--- config.mk ---
export PLATFORM = ihp-sg13g2
export DESIGN_NAME = subchannel_ca_tx
export DESIGN_NICKNAME = d
export VERILOG_FILES = /design/src/rtl/ca_tx_pkg.sv /design/src/rtl/ca_tx_fifo.sv /design/src/rtl/subchannel_ca_tx.sv
export SDC_FILE = /design/constraint.sdc
export NUM_CORES = 1
export LEC_CHECK = 0
export BUFFER_PORTS_ARGS = -buffer_cell sg13g2_buf_2
export CAP_MARGIN = 25
export CORE_ASPECT_RATIO = 0.7
export CORE_MARGIN = 20
export CORE_UTILIZATION = 56
export DETAILED_ROUTE_END_ITERATION = 6
export PLACE_DENSITY = 0.78
export SYNTH_ARGS = -nofsm -noshare
export SYNTH_HDL_FRONTEND = slang
export SYNTH_HIERARCHICAL = 1
export SYNTH_SLANG_ARGS = --single-unit
--- constraint.sdc ---
create_clock -name clk -period 3.4 [get_ports clk]
set_clock_uncertainty 0.05 [all_clocks]
set_input_delay 0.17 -clock clk [delete_from_list [all_inputs] [get_ports clk]]
set_output_delay 0.17 -clock clk [all_outputs]
set_load 0.02 [all_outputs]
--- src/rtl/ca_tx_pkg.sv ---
// Shared definitions for the subchannel CA transmit path.
package ca_tx_pkg;

  localparam int CA_W      = 40;
  localparam int PAYLOAD_W = 32;
  localparam int ECC_W     = 8;

  typedef enum logic {
    IDLE   = 1'b0,
    IN_CMD = 1'b1
  } tx_state_e;

  // Segment parity: bit i covers payload nibble i. The receive-side checker uses this same function.
  function automatic logic [ECC_W-1:0] ca_ecc_gen(input logic [PAYLOAD_W-1:0] payload);
    logic [ECC_W-1:0] ecc;
    ecc = '0;
    for (int i = 0; i < ECC_W; i++) begin
      ecc[i] = ^payload[4*i +: 4];
    end
    return ecc;
  endfunction

endpackage

--- src/rtl/ca_tx_fifo.sv ---
// Registered synchronous FIFO; the head word is visible the cycle after it is written.
module ca_tx_fifo #(
  parameter int W     = 40,
  parameter int DEPTH = 4
) (
  input  logic                   clk,
  input  logic                   rst,
  input  logic                   push_i,
  input  logic [W-1:0]           data_i,
  input  logic                   pop_i,
  output logic [W-1:0]           data_o,
  output logic                   full_o,
  output logic                   empty_o,
  output logic [$clog2(DEPTH):0] level_o
);

  localparam int AW = $clog2(DEPTH);
  localparam logic [AW:0] DEPTH_L = DEPTH[AW:0];

  logic [W-1:0]  mem_q [DEPTH];
  logic [AW-1:0] wr_ptr_q, wr_ptr_d;
  logic [AW-1:0] rd_ptr_q, rd_ptr_d;
  logic [AW:0]   level_q, level_d;
  logic          do_push, do_pop;

  assign full_o  = (level_q == DEPTH_L);
  assign empty_o = (level_q == '0);
  assign level_o = level_q;
  assign do_push = push_i & ~full_o;
  assign do_pop  = pop_i & ~empty_o;
  // Empty FIFO presents zero data rather than a stale entry.
  assign data_o  = empty_o ? '0 : mem_q[rd_ptr_q];

  // Next pointer and occupancy; pointers wrap naturally because DEPTH is a power of 2.
  always_comb begin
    wr_ptr_d = wr_ptr_q + AW'(do_push);
    rd_ptr_d = rd_ptr_q + AW'(do_pop);
    level_d  = level_q + (AW+1)'(do_push) - (AW+1)'(do_pop);
  end

  // Control state; reset empties the FIFO without touching storage.
  always_ff @(posedge clk) begin
    if (rst) begin
      wr_ptr_q <= '0;
      rd_ptr_q <= '0;
      level_q  <= '0;
    end else begin
      wr_ptr_q <= wr_ptr_d;
      rd_ptr_q <= rd_ptr_d;
      level_q  <= level_d;
    end
  end

  // Storage write.
  always_ff @(posedge clk) begin
    if (do_push) begin
      mem_q[wr_ptr_q] <= data_i;
    end
  end

endmodule

--- src/rtl/subchannel_ca_tx.sv ---
// CA transmit steering: routes commands to one of two subchannel FIFOs and appends segment-parity ECC.
module subchannel_ca_tx
  import ca_tx_pkg::*;
#(
  parameter int FIFO_DEPTH  = 4,
  parameter int INCLUDE_ECC = 1,
  parameter int CNT_W       = 16
) (
  input  logic                        clk,
  input  logic                        rst,
  input  logic                        en_i,
  input  logic                        inj_ecc_err_i,
  input  logic [PAYLOAD_W-1:0]        cmd_data_i,
  input  logic                        cmd_sel_i,
  input  logic                        cmd_last_i,
  input  logic                        cmd_valid_i,
  output logic                        cmd_ready_o,
  output logic [CA_W-1:0]             sc0_data_o,
  output logic                        sc0_valid_o,
  input  logic                        sc0_ready_i,
  output logic [CA_W-1:0]             sc1_data_o,
  output logic                        sc1_valid_o,
  input  logic                        sc1_ready_i,
  output logic [$clog2(FIFO_DEPTH):0] sc0_level_o,
  output logic [$clog2(FIFO_DEPTH):0] sc1_level_o,
  output logic                        inj_pending_o,
  output logic [CNT_W-1:0]            words_sent_o
);

  tx_state_e        state_q, state_d;
  logic             sel_q, sel_d;
  logic             inj_pending_q, inj_pending_d;
  logic [CNT_W-1:0] words_sent_q, words_sent_d;

  logic             target;
  logic             accept;
  logic             sc0_full, sc1_full, sc0_empty, sc1_empty;
  logic             push0, push1, pop0, pop1;
  logic [ECC_W-1:0] ecc_w;
  logic [CA_W-1:0]  enq_word;

  // A multi-word command stays on the subchannel chosen by its first word.
  assign target      = (state_q == IDLE) ? cmd_sel_i : sel_q;
  // Ready looks only at registered full, so a same-cycle pop never opens a slot.
  assign cmd_ready_o = ~rst & en_i & ~(target ? sc1_full : sc0_full);
  assign accept      = cmd_valid_i & cmd_ready_o;
  assign push0       = accept & ~target;
  assign push1       = accept & target;
  assign sc0_valid_o = ~sc0_empty;
  assign sc1_valid_o = ~sc1_empty;
  assign pop0        = sc0_valid_o & sc0_ready_i;
  assign pop1        = sc1_valid_o & sc1_ready_i;
  assign enq_word    = {ecc_w, cmd_data_i};

  assign inj_pending_o = inj_pending_q;
  assign words_sent_o  = words_sent_q;

  // ECC for the ingress word, with the armed one-shot corruption folded into bit 0.
  always_comb begin
    ecc_w = ca_ecc_gen(cmd_data_i);
    if (inj_pending_q) begin
      ecc_w[0] = ~ecc_w[0];
    end
    if (INCLUDE_ECC == 0) begin
      ecc_w = '0;
    end
  end

  // Next-state for command tracking, injection arming and the egress counter.
  always_comb begin
    state_d = state_q;
    sel_d   = sel_q;
    if (accept) begin
      if (state_q == IDLE) begin
        if (!cmd_last_i) begin
          state_d = IN_CMD;
          sel_d   = cmd_sel_i;
        end
      end else if (cmd_last_i) begin
        state_d = IDLE;
      end
    end
    // A pulse coinciding with the consuming accept re-arms for the following word.
    inj_pending_d = inj_ecc_err_i | (inj_pending_q & ~accept);
    words_sent_d  = words_sent_q + CNT_W'(pop0) + CNT_W'(pop1);
  end

  // Command FSM and control registers.
  always_ff @(posedge clk) begin
    if (rst) begin
      state_q       <= IDLE;
      sel_q         <= 1'b0;
      inj_pending_q <= 1'b0;
      words_sent_q  <= '0;
    end else begin
      state_q       <= state_d;
      sel_q         <= sel_d;
      inj_pending_q <= inj_pending_d;
      words_sent_q  <= words_sent_d;
    end
  end

  ca_tx_fifo #(
    .W     (CA_W),
    .DEPTH (FIFO_DEPTH)
  ) u_fifo_sc0 (
    .clk     (clk),
    .rst     (rst),
    .push_i  (push0),
    .data_i  (enq_word),
    .pop_i   (sc0_ready_i),
    .data_o  (sc0_data_o),
    .full_o  (sc0_full),
    .empty_o (sc0_empty),
    .level_o (sc0_level_o)
  );

  ca_tx_fifo #(
    .W     (CA_W),
    .DEPTH (FIFO_DEPTH)
  ) u_fifo_sc1 (
    .clk     (clk),
    .rst     (rst),
    .push_i  (push1),
    .data_i  (enq_word),
    .pop_i   (sc1_ready_i),
    .data_o  (sc1_data_o),
    .full_o  (sc1_full),
    .empty_o (sc1_empty),
    .level_o (sc1_level_o)
  );

endmodule

==> impl_metrics.csv, run 1 <==
group,metric,value,unit
placement,place_ws,1.022,ns
placement,port_buffers,146,
layout,drive_gt1_share,13.37,%
critical_path,crit_chain,"mux2_2 > nor3_1 > o21ai_1 > nor3_2 > buf_2 > buf_1 > mux2_1",
cts,clk_latency,0.27,ns
cts,clock_sinks,353,
critical_path,arrival,2.44,ns
hold_path,hp-start,"cmd_sel_i",
power,power.leakage,1328,nW
critical_path,end_kind,"flip-flop",
floorplan,coreArea,0.05376,mm²
layout,diodes,0,
placement,placed_area,0.03415,mm²
route,drcViolationCount,0,
floorplan,initial_core_util,56.96,%
layout,multiInputGateArea,0.01191,mm²
timing,final.setup.tns,0,ns
run_status,status,"finished, final reports clean",
synthesis,synth_area,0.03062,mm²
floorplan,num_io_pins,147,
critical_path,crit_fanout,8,
global_route,grt_pass1_wl,83.48,mm
global_route,grt_max_degree,9,
power,clock_power_share,33.7,%
critical_path,crit_type,"flip-flop to flip-flop",
hold_path,min_to,"sel_q",
global_route,track_usage,9.478,%
route,dr_total_vias,10054,
critical_path,crit_required,3.49,ns
synthesis,ys_warn_count,5,
critical_path,critPathSlowestCell,"nor3_1",
timing,rsz0062_at_grt,"no",
critical_path,r2r_cells,7,
power,switching_share,15.97,%
critical_path,rrSetupSlack,1.06,ns
critical_path,regToRegStartpoint,"state_q",
floorplan,die_w,319.5,µm
critical_path,r2r_end,"u_fifo_sc0/mem_q[2][24]",
cts,ctsLongestPathBuffers,3,
layout,design_area,0.03681,mm²
floorplan,dieArea,0.07529,mm²
timing,fin_crit,2.344,ns
timing,tightest_slew,0.5571,ns
timing,setup_viol,0,
cts,clk_pin_slew,0.02,ns
synthesis,synth.most_common_cell,"dfrbpq_1",
synthesis,synth_cells,1138,
placement,gp_congestion,0.5089,
power,internal-power,0.009219,W
cts,cts_resized,0,
floorplan,num_rows,51,
timing,setup_slack,1.056,ns
global_route,antenna_found_initial,0,
synthesis,seq_area_frac_synth,56.47,%
floorplan,die_y,235.7,µm
timing,final_max_slew_viol_count,0,
placement,dpl.hpwl,41.71,mm
synthesis,synth.distinct_cells,37,
cts,root_buffer,"buf_16",
power,p_switching,0.001753,W
route,drtIter0Drc,375,
layout,fill_cells,2272,
synthesis,avgSynthCellArea,26.91,µm²
synthesis,yosys.area.top_type,"dfrbpq_1",
route,dr.pass1.iters,4,
hold_path,hold_path_depth,2,
floorplan,tap_cells,0,
layout,post-route-util,68.46,%
cts,cts_buffers,54,
route,drt_wl_total,54.80,mm
cts,cts_tree,"done",
layout,nets,1781,
synthesis,synth.area.top_cells,"dfrbpq_1 (56%), mux2_1 (20%), mux4_1 (10%), nor2b_1 (2.8%), buf_8 (2.2%)",
critical_path,startpoint_type,"flip-flop",
synthesis,ys_seq_elements,353,
timing,slew_headroom,77.78,%
synthesis,synth-main-ff-cell,"dfrbpq_1",
timing,fin_crit_sh,68.94,%
synthesis,synthTopCellsByCount,"dfrbpq_1 (353), mux2_1 (334), nor2b_1 (96)",
layout,area_delta_synth_final,20.19,%
cts,cts_max_level,3,
power,peakVddDrop,3.657,mV
timing,hold_violations,0,
global_route,overflow,0,
route,ant_nets,0,
layout,seqCellArea,0.01729,mm²
timing,drv_fanout,0,
route,wl_per_cell,31.44,µm
timing,fmax,0.4266,GHz
flow_run,cap_violations,0,
timing,hold_ws,0.05721,ns
power,seqPwrFrac,57.2,%
power,power_per_cell_area,298.1,mW/mm²
hold_path,hold_path_class,"input pin to flip-flop",
power,combPwrFrac,9.0,%
critical_path,cpPeakStageDelay,0.40,ns
global_route,first_global_vias,11183,
synthesis,synth_top_area_share,56.47,%
route,routed_via_density,5.768,
kinds of logic (layout without fill, tap and decap cells):
| family | Yosys count | in the layout | share of synthesized area, % |
|---|---|---|---|
| xor gates and xnor gates | 37 | 37 | 1.754 |
| and+or+nand+nor | 192 | 192 | 5.960 |
| other | 3 | 353 | 0.07110 |
| muxes | 417 | 417 | 29.94 |
| DFF | 353 | 353 | 56.47 |
| AOI/OAI and AO/OA | 36 | 36 | 1.250 |
| buffers and inverters | 100 | 355 | 4.556 |
placed cells by master, fill, tap and decap left out, types with 7 or more instances in the layout:
cell type and instances:
nor2_1 28, buf_16 58, nor3_1 8, nor2b_1 96, xor2_1 13, nand3b_1 8
xnor2_1 24, dfrbpq_1 353, nor4_1 8, nand3_1 7, tiehi 353, and2_1 8
mux4_1 80, inv_1 20, o21ai_1 10, buf_2 154, mux2_1 334, buf_1 122
a21oi_1 13, a21oi_2 7
worst max path at each step:
stage                                startpoint                 endpoint  slack [ns]  cells after the start
after global routing      u_fifo_sc1/level_o[1]           sc1_data_o[35]        0.83                      8
after CTS                 u_fifo_sc1/level_o[1]           sc1_data_o[35]        1.03                      8
final                                   state_q  u_fifo_sc0/mem_q[2][24]        1.06                      7
after global placement                     en_i  u_fifo_sc0/mem_q[2][31]        1.09                      9
after floorplan           u_fifo_sc1/level_o[0]  u_fifo_sc1/mem_q[0][32]        1.83                     10
after detailed placement                   en_i  u_fifo_sc0/mem_q[2][24]        1.02                      9
per-layer routing:
layer | vias up | global-route usage [%] | wire length (µm)
Metal5 | - | 0 | 68
Metal4 | 13 | 0 | 515
Metal3 | 101 | 16.87 | 26460
Metal2 | 4616 | 21.50 | 27750
Metal1 | 5324 | - | -
power by group through the flow:
stage	Sequential (W)	Clock, W	Combinational (W)
floorplan	0.00626	0	0.000750
global placement	0.00631	0	0.000973
detailed placement	0.00632	0	0.000984
CTS	0.00628	0.00372	0.000995
global route	0.00630	0.00386	0.00107
finish	0.00628	0.00370	0.000991
registers in the layout (all words and copies together) (netlist names), 3 cells and up:
name                flops
u_fifo_sc1/mem_q      160
u_fifo_sc0/level_o      3
words_sent_o           16
u_fifo_sc0/mem_q      160
u_fifo_sc1/level_o      3
per-stage QoR:
stage	total power, W	instances
after CTS	0.01100	1743
after global routing	0.01124	1743
final	0.01097	1743
after floorplan	0.007014	1488
after global placement	0.007281	1683
after detailed placement	0.007304	1683
final cells by class:
cell class	count	area share [%]
clock inverter	1	0.01479
tie	353	6.960
multi-input combinational	682	32.37
clock buffer	58	7.148
inverter	19	0.2810
timing repair buffer	277	6.246
sequential	353	46.98
timing repair:
item	4_1_cts	5_1_grt
setup buffers	0	0
hold buffers	1	0
endpoints found under the hold margin	1	0
critical path, delay by kind of cell (launching register included):
kind | cells | cell delay, ns
AO/OA/AOI/OAI | 1 | 0.25
multiplexers | 2 | 0.43
AND/OR/NAND/NOR | 2 | 0.79
flip-flops | 1 | 0.20
buffers and inverters | 2 | 0.50
Power figures use the tool's default switching activity.
==> inputs of run 2 (changes only) <==
Settings changed: CORE_UTILIZATION 56 to 54, PLACE_DENSITY 0.78 to 0.79.
Clock period 3.4 ns to 2.1 ns, I/O delays scaled along.
==> impl_metrics.csv, run 2 (synthesized netlist as in run 1, its figures left out) <==
group,metric,value,unit
run_status,status,"finished, final reports clean",
floorplan,num_io_pins,147,
floorplan,dieArea,0.07766,mm²
flow_run,cap_violations,0,
timing,fin_crit,1.864,ns
cts,cts_tree,"done",
route,routed_via_density,5.730,
placement,port_buffers,146,
critical_path,r2r_end,"words_sent_o[3]",
timing,slew_headroom,76.89,%
critical_path,r2r_cells,9,
global_route,antenna_found_initial,0,
timing,tightest_slew,0.5794,ns
critical_path,rrSetupSlack,0.24,ns
power,combPwrFrac,9.0,%
floorplan,die_y,239.2,µm
floorplan,tap_cells,0,
power,p_switching,0.002871,W
power,power_per_cell_area,480.4,mW/mm²
hold_path,hp-start,"cmd_valid_i",
critical_path,arrival,1.97,ns
layout,seqCellArea,0.01729,mm²
timing,hold_ws,0.08545,ns
layout,diodes,0,
cts,clk_pin_slew,0.02,ns
cts,clock_sinks,353,
cts,clk_latency,0.27,ns
route,dr_total_vias,10079,
critical_path,cp-endpoint,"words_sent_o[3]",
hold_path,hold_path_class,"input pin to flip-flop",
floorplan,num_rows,52,
cts,ctsLongestPathBuffers,3,
timing,hold_violations,0,
critical_path,crit_fanout,8,
route,ant_nets,0,
layout,layout_common_cells,"dfrbpq_1 (353), tiehi (353), mux2_1 (334)",
floorplan,coreArea,0.05585,mm²
power,clock_power_share,33.9,%
global_route,grt_max_degree,9,
timing,drv_fanout,0,
critical_path,regToRegStartpoint,"u_fifo_sc1/level_o[0]",
layout,nets,1797,
power,peakVddDrop,5.014,mV
global_route,track_usage,9.257,%
route,wl_per_cell,31.46,µm
critical_path,startpoint_type,"flip-flop",
placement,gp_congestion,0.5237,
placement,dpl.hpwl,42.59,mm
route,dr.pass1.iters,4,
layout,fill_cells,2449,
layout,drive_gt1_share,14.72,%
critical_path,crit_required,2.21,ns
global_route,first_global_vias,11276,
global_route,grt_pass1_wl,84.43,mm
timing,fin_crit_sh,88.74,%
route,drcViolationCount,0,
power,seqPwrFrac,57.1,%
route,drt_wl_total,55.34,mm
timing,setup_viol,0,
route,drtIter0Drc,399,
cts,root_buffer,"buf_16",
floorplan,die_w,324.6,µm
layout,area_delta_synth_final,21.02,%
cts,cts_buffers,54,
layout,multiInputGateArea,0.01192,mm²
timing,fmax,0.5366,GHz
critical_path,critPathLaunch,"u_fifo_sc1/level_o[0]",
critical_path,end_kind,"flip-flop",
power,power.leakage,1444,nW
timing,final_max_slew_viol_count,0,
floorplan,initial_core_util,54.83,%
global_route,overflow,0,
power,internal-power,0.01493,W
cts,cts_max_level,3,
power,switching_share,16.13,%
timing,final.setup.tns,0,ns
critical_path,crit_type,"flip-flop to flip-flop",
timing,rsz0062_at_grt,"no",
==> run 2: changes by cell type in the layout (fill, tap and decap cells not counted), sizes merged <==
cell / previous run / this run
buf: 334 / 348
dlygate4sd3: 1 / 3
==> run 2: metrics by stage <==
| stage | utilization (%) | cell area (µm²) | power, W | setup slack (ns) | std cells |
|---|---|---|---|---|---|
| after floorplan | - | 33160 | 0.01136 | 0.5263 | 1488 |
| after global placement | 61.52 | 34360 | 0.01178 | 0.07231 | 1696 |
| after detailed placement | 61.52 | 34360 | 0.01182 | 0.01949 | 1696 |
| after CTS | 66.35 | 37060 | 0.01784 | 0.1913 | 1759 |
| after global routing | 66.35 | 37060 | 0.01823 | 0.06961 | 1759 |
| final | 66.35 | 37060 | 0.01780 | 0.2364 | 1759 |
==> run 2: metal layers <==
layer	share of wire [%]	track usage, %	vias to the layer above	wire length [µm]
Metal1	-	-	5352	-
Metal2	52	21.57	4630	28600
Metal3	47	15.95	97	26260
Metal4	0.87	0.05501	0	480
Metal5	0	0	-	0
==> run 2: worst min path at each step <==
| stage | endpoint | slack, ns | cells past startpoint |
|---|---|---|---|
| floorplan | inj_pending_o | 0.16 | 2 |
| global placement | inj_pending_o | 0.23 | 3 |
| detailed placement | inj_pending_o | 0.25 | 3 |
| CTS | sel_q | 0.05 | 4 |
| global route | sel_q | 0.05 | 4 |
| finish | sel_q | 0.09 | 4 |
==> run 2: timing repair <==
| action | in CTS | in global routing |
|---|---|---|
| setup buffers | 1 | 0 |
| hold endpoints to repair | 3 | 0 |
| endpoints found under the setup margin | 29 | 0 |
| hold buffers | 3 | 0 |
| gates resized for setup | 1 | 0 |
==> run 2: power by group through the flow <==
stage                     Sequential (W)  Clock (W)  Combinational (W)
after global routing              0.0102    0.00630            0.00173
final                             0.0102    0.00604            0.00160
after global placement            0.0102          0            0.00157
after CTS                         0.0102    0.00607            0.00161
after detailed placement          0.0102          0            0.00159
after floorplan                   0.0101          0            0.00121
==> run 2: layout make-up <==
type | instances | area share [%]
Sequential cell | 353 | 46.66
Multi-Input combinational cell | 682 | 32.17
Clock buffer | 58 | 7.099
Tie cell | 353 | 6.913
Timing Repair Buffer | 293 | 6.864
Inverter | 19 | 0.2791
Clock inverter | 1 | 0.01469
==> run 2: critical path: stages (launching register included) <==
cell	delay, ns
dfrbpq_1	0.18
buf_1	0.18
nor3_2	0.10
buf_1	0.18
nor2b_2	0.13
nand3_1	0.34
buf_2	0.23
buf_1	0.12
a21oi_2	0.08
mux2_1	0.16
==> inputs of run 3 (changes only) <==
Settings changed: SYNTH_HIERARCHICAL 1 to not set.
==> impl_metrics.csv, run 3 <==
group,metric,value,unit
cts,clock_sinks,353,
route,drcViolationCount,0,
synthesis,seq_area_frac_synth,56.60,%
floorplan,tap_cells,0,
layout,design_area,0.03662,mm²
global_route,antenna_found_initial,0,
floorplan,coreArea,0.05469,mm²
cts,ctsLongestPathBuffers,3,
critical_path,end_kind,"output port",
timing,fin_crit_sh,85.48,%
timing,setup_slack,0.3050,ns
critical_path,startpoint_type,"flip-flop",
layout,drive_gt1_share,12.77,%
timing,fmax,0.5571,GHz
route,dr_total_vias,10433,
cts,cts_resized,0,
route,metal3_length,26.07,mm
floorplan,num_rows,51,
synthesis,avgSynthCellArea,25.07,µm²
critical_path,arrival,1.64,ns
floorplan,dieArea,0.07752,mm²
cts,cts_setup_buffers,0,
route,drtIter0Drc,457,
synthesis,synth_top_area_share,56.60,%
placement,port_buffers,146,
layout,area_delta_synth_final,19.85,%
timing,slew_headroom,77.12,%
placement,dpl.hpwl,41.92,mm
synthesis,synth.most_common_cell,"dfrbpq_1",
cts,holdBufCountCts,4,
timing,hold_ws,0.06450,ns
critical_path,crit_fanout,8,
layout,fill_cells,2364,
cts,cts_tree,"done",
run_status,status,"finished, final reports clean",
layout,layout_common_cells,"dfrbpq_1 (353), tiehi (353), mux2_1 (262)",
placement,placed_area,0.03392,mm²
flow_run,cap_violations,0,
global_route,grt_pass1_wl,85.91,mm
route,wl_per_cell,31.19,µm
synthesis,synth_area,0.03055,mm²
critical_path,crit_type,"flip-flop to output port",
layout,diodes,0,
critical_path,critPathLaunch,"u_fifo_sc0.level_o[2]",
synthesis,yosys.area.top_type,"dfrbpq_1",
synthesis,synth.area.top_cells,"dfrbpq_1 (57%), mux2_1 (16%), mux4_1 (10%), and2_1 (2.5%), o21ai_1 (1.9%)",
timing,final_max_slew_viol_count,0,
synthesis,synthTopCellsByCount,"dfrbpq_1 (353), mux2_1 (262), and2_1 (84)",
hold_path,hp-start,"sc1_ready_i",
layout,nets,1839,
hold_path,hold_path_depth,4,
power,power_per_cell_area,472.2,mW/mm²
critical_path,r2r_end,"u_fifo_sc1.mem_q[0][20]",
placement,gp_congestion,0.5178,
synthesis,ys_warn_count,1,
power,power.leakage,1403,nW
route,highest_layer,"Metal4",
route,drt_wl_total,56.18,mm
cts,root_buffer,"buf_16",
timing,rsz0062_at_grt,"no",
layout,seqCellArea,0.01729,mm²
cts,clk_pin_slew,0.03,ns
global_route,overflow,0,
route,dr.pass1.iters,4,
floorplan,initial_core_util,55.87,%
timing,final.setup.tns,0,ns
critical_path,rrSetupSlack,0.45,ns
global_route,first_global_vias,11551,
critical_path,r2r_cells,7,
synthesis,synth_cells,1219,
synthesis,synth-main-ff-cell,"dfrbpq_1",
timing,tightest_slew,0.5736,ns
hold_path,hold_path_class,"input pin to flip-flop",
route,metal2Wirelength,28.93,mm
cts,cts_buffers,54,
floorplan,die_w,324.3,µm
critical_path,regToRegStartpoint,"u_fifo_sc1.level_o[1]",
synthesis,ys_seq_elements,353,
floorplan,num_io_pins,147,
cts,clk_latency,0.27,ns
floorplan,die_y,239.0,µm
critical_path,crit_required,1.95,ns
global_route,track_usage,9.371,%
cts,cts_max_level,3,
layout,post-route-util,66.96,%
layout,multiInputGateArea,0.01145,mm²
placement,place_ws,0.4760,ns
critical_path,cp-endpoint,"sc0_data_o[14]",
timing,fin_crit,1.795,ns
timing,drv_fanout,0,
route,routed_via_density,5.793,
route,metal4WireLength,1.179,mm
synthesis,synth.distinct_cells,34,
global_route,grt_max_degree,9,
route,ant_nets,0,
power,peakVddDrop,4.746,mV
timing,setup_viol,0,
timing,hold_violations,0,
-- run 3: routing by layer --
layer,GRT usage (%),vias up
Metal5,0,-
Metal4,0.1320,0
Metal3,16.03,158
Metal2,21.91,4789
Metal1,-,5486
-- run 3: logic make-up (layout without fill, tap and decap cells) --
group / count (synthesis) / count (layout) / share of synthesized area [%]
flip-flops: 353 / 353 / 56.60
XOR/XNOR: 45 / 45 / 2.138
AND/OR/NAND/NOR: 252 / 252 / 7.209
AO/OA/AOI/OAI: 86 / 86 / 2.607
buffers and inverters: 140 / 370 / 5.891
multiplexers: 342 / 342 / 25.53
other: 1 / 353 / 0.02375
-- run 3: report_power, final --
part           switching, W  total [W]  internal (W)
clock network       0.00201    0.00603       0.00401
logic              0.000488    0.00115      0.000658
registers          0.000218     0.0101       0.00990
total               0.00272     0.0173        0.0146
-- run 3: worst min-delay path by stage --
stage	slack [ns]	endpoint
3_5_place_dp	0.23	u_fifo_sc0.mem_q[2][35]
6_report	0.06	u_fifo_sc1.rd_ptr_q[1]
3_3_place_gp	0.22	inj_pending_o
5_1_grt	0.06	u_fifo_sc1.rd_ptr_q[1]
2_1_floorplan	0.15	inj_pending_o
4_1_cts	0.03	u_fifo_sc1.rd_ptr_q[1]
-- run 3: worst max-delay path, stage by stage, from the launching register on --
cell and delay (ns):
dfrbpq_1 0.25, or3_1 0.19, buf_1 0.23, buf_1 0.26, buf_1 0.20, and2_1 0.12, buf_2 0.10
-- run 3: final cells by class --
type	instances	area share, %
tie	353	6.996
multi-input combinational	725	31.28
sequential	353	47.23
clock buffer	58	7.185
inverter	11	0.1635
timing repair buffer	300	7.135
clock inverter	1	0.01486
-- run 3: through the flow --
| stage | total power (W) | std cells |
|---|---|---|
| finish | 0.01729 | 1801 |
| detailed placement | 0.01131 | 1738 |
| CTS | 0.01732 | 1801 |
| global placement | 0.01126 | 1738 |
| global route | 0.01771 | 1801 |
| floorplan | 0.01100 | 1571 |
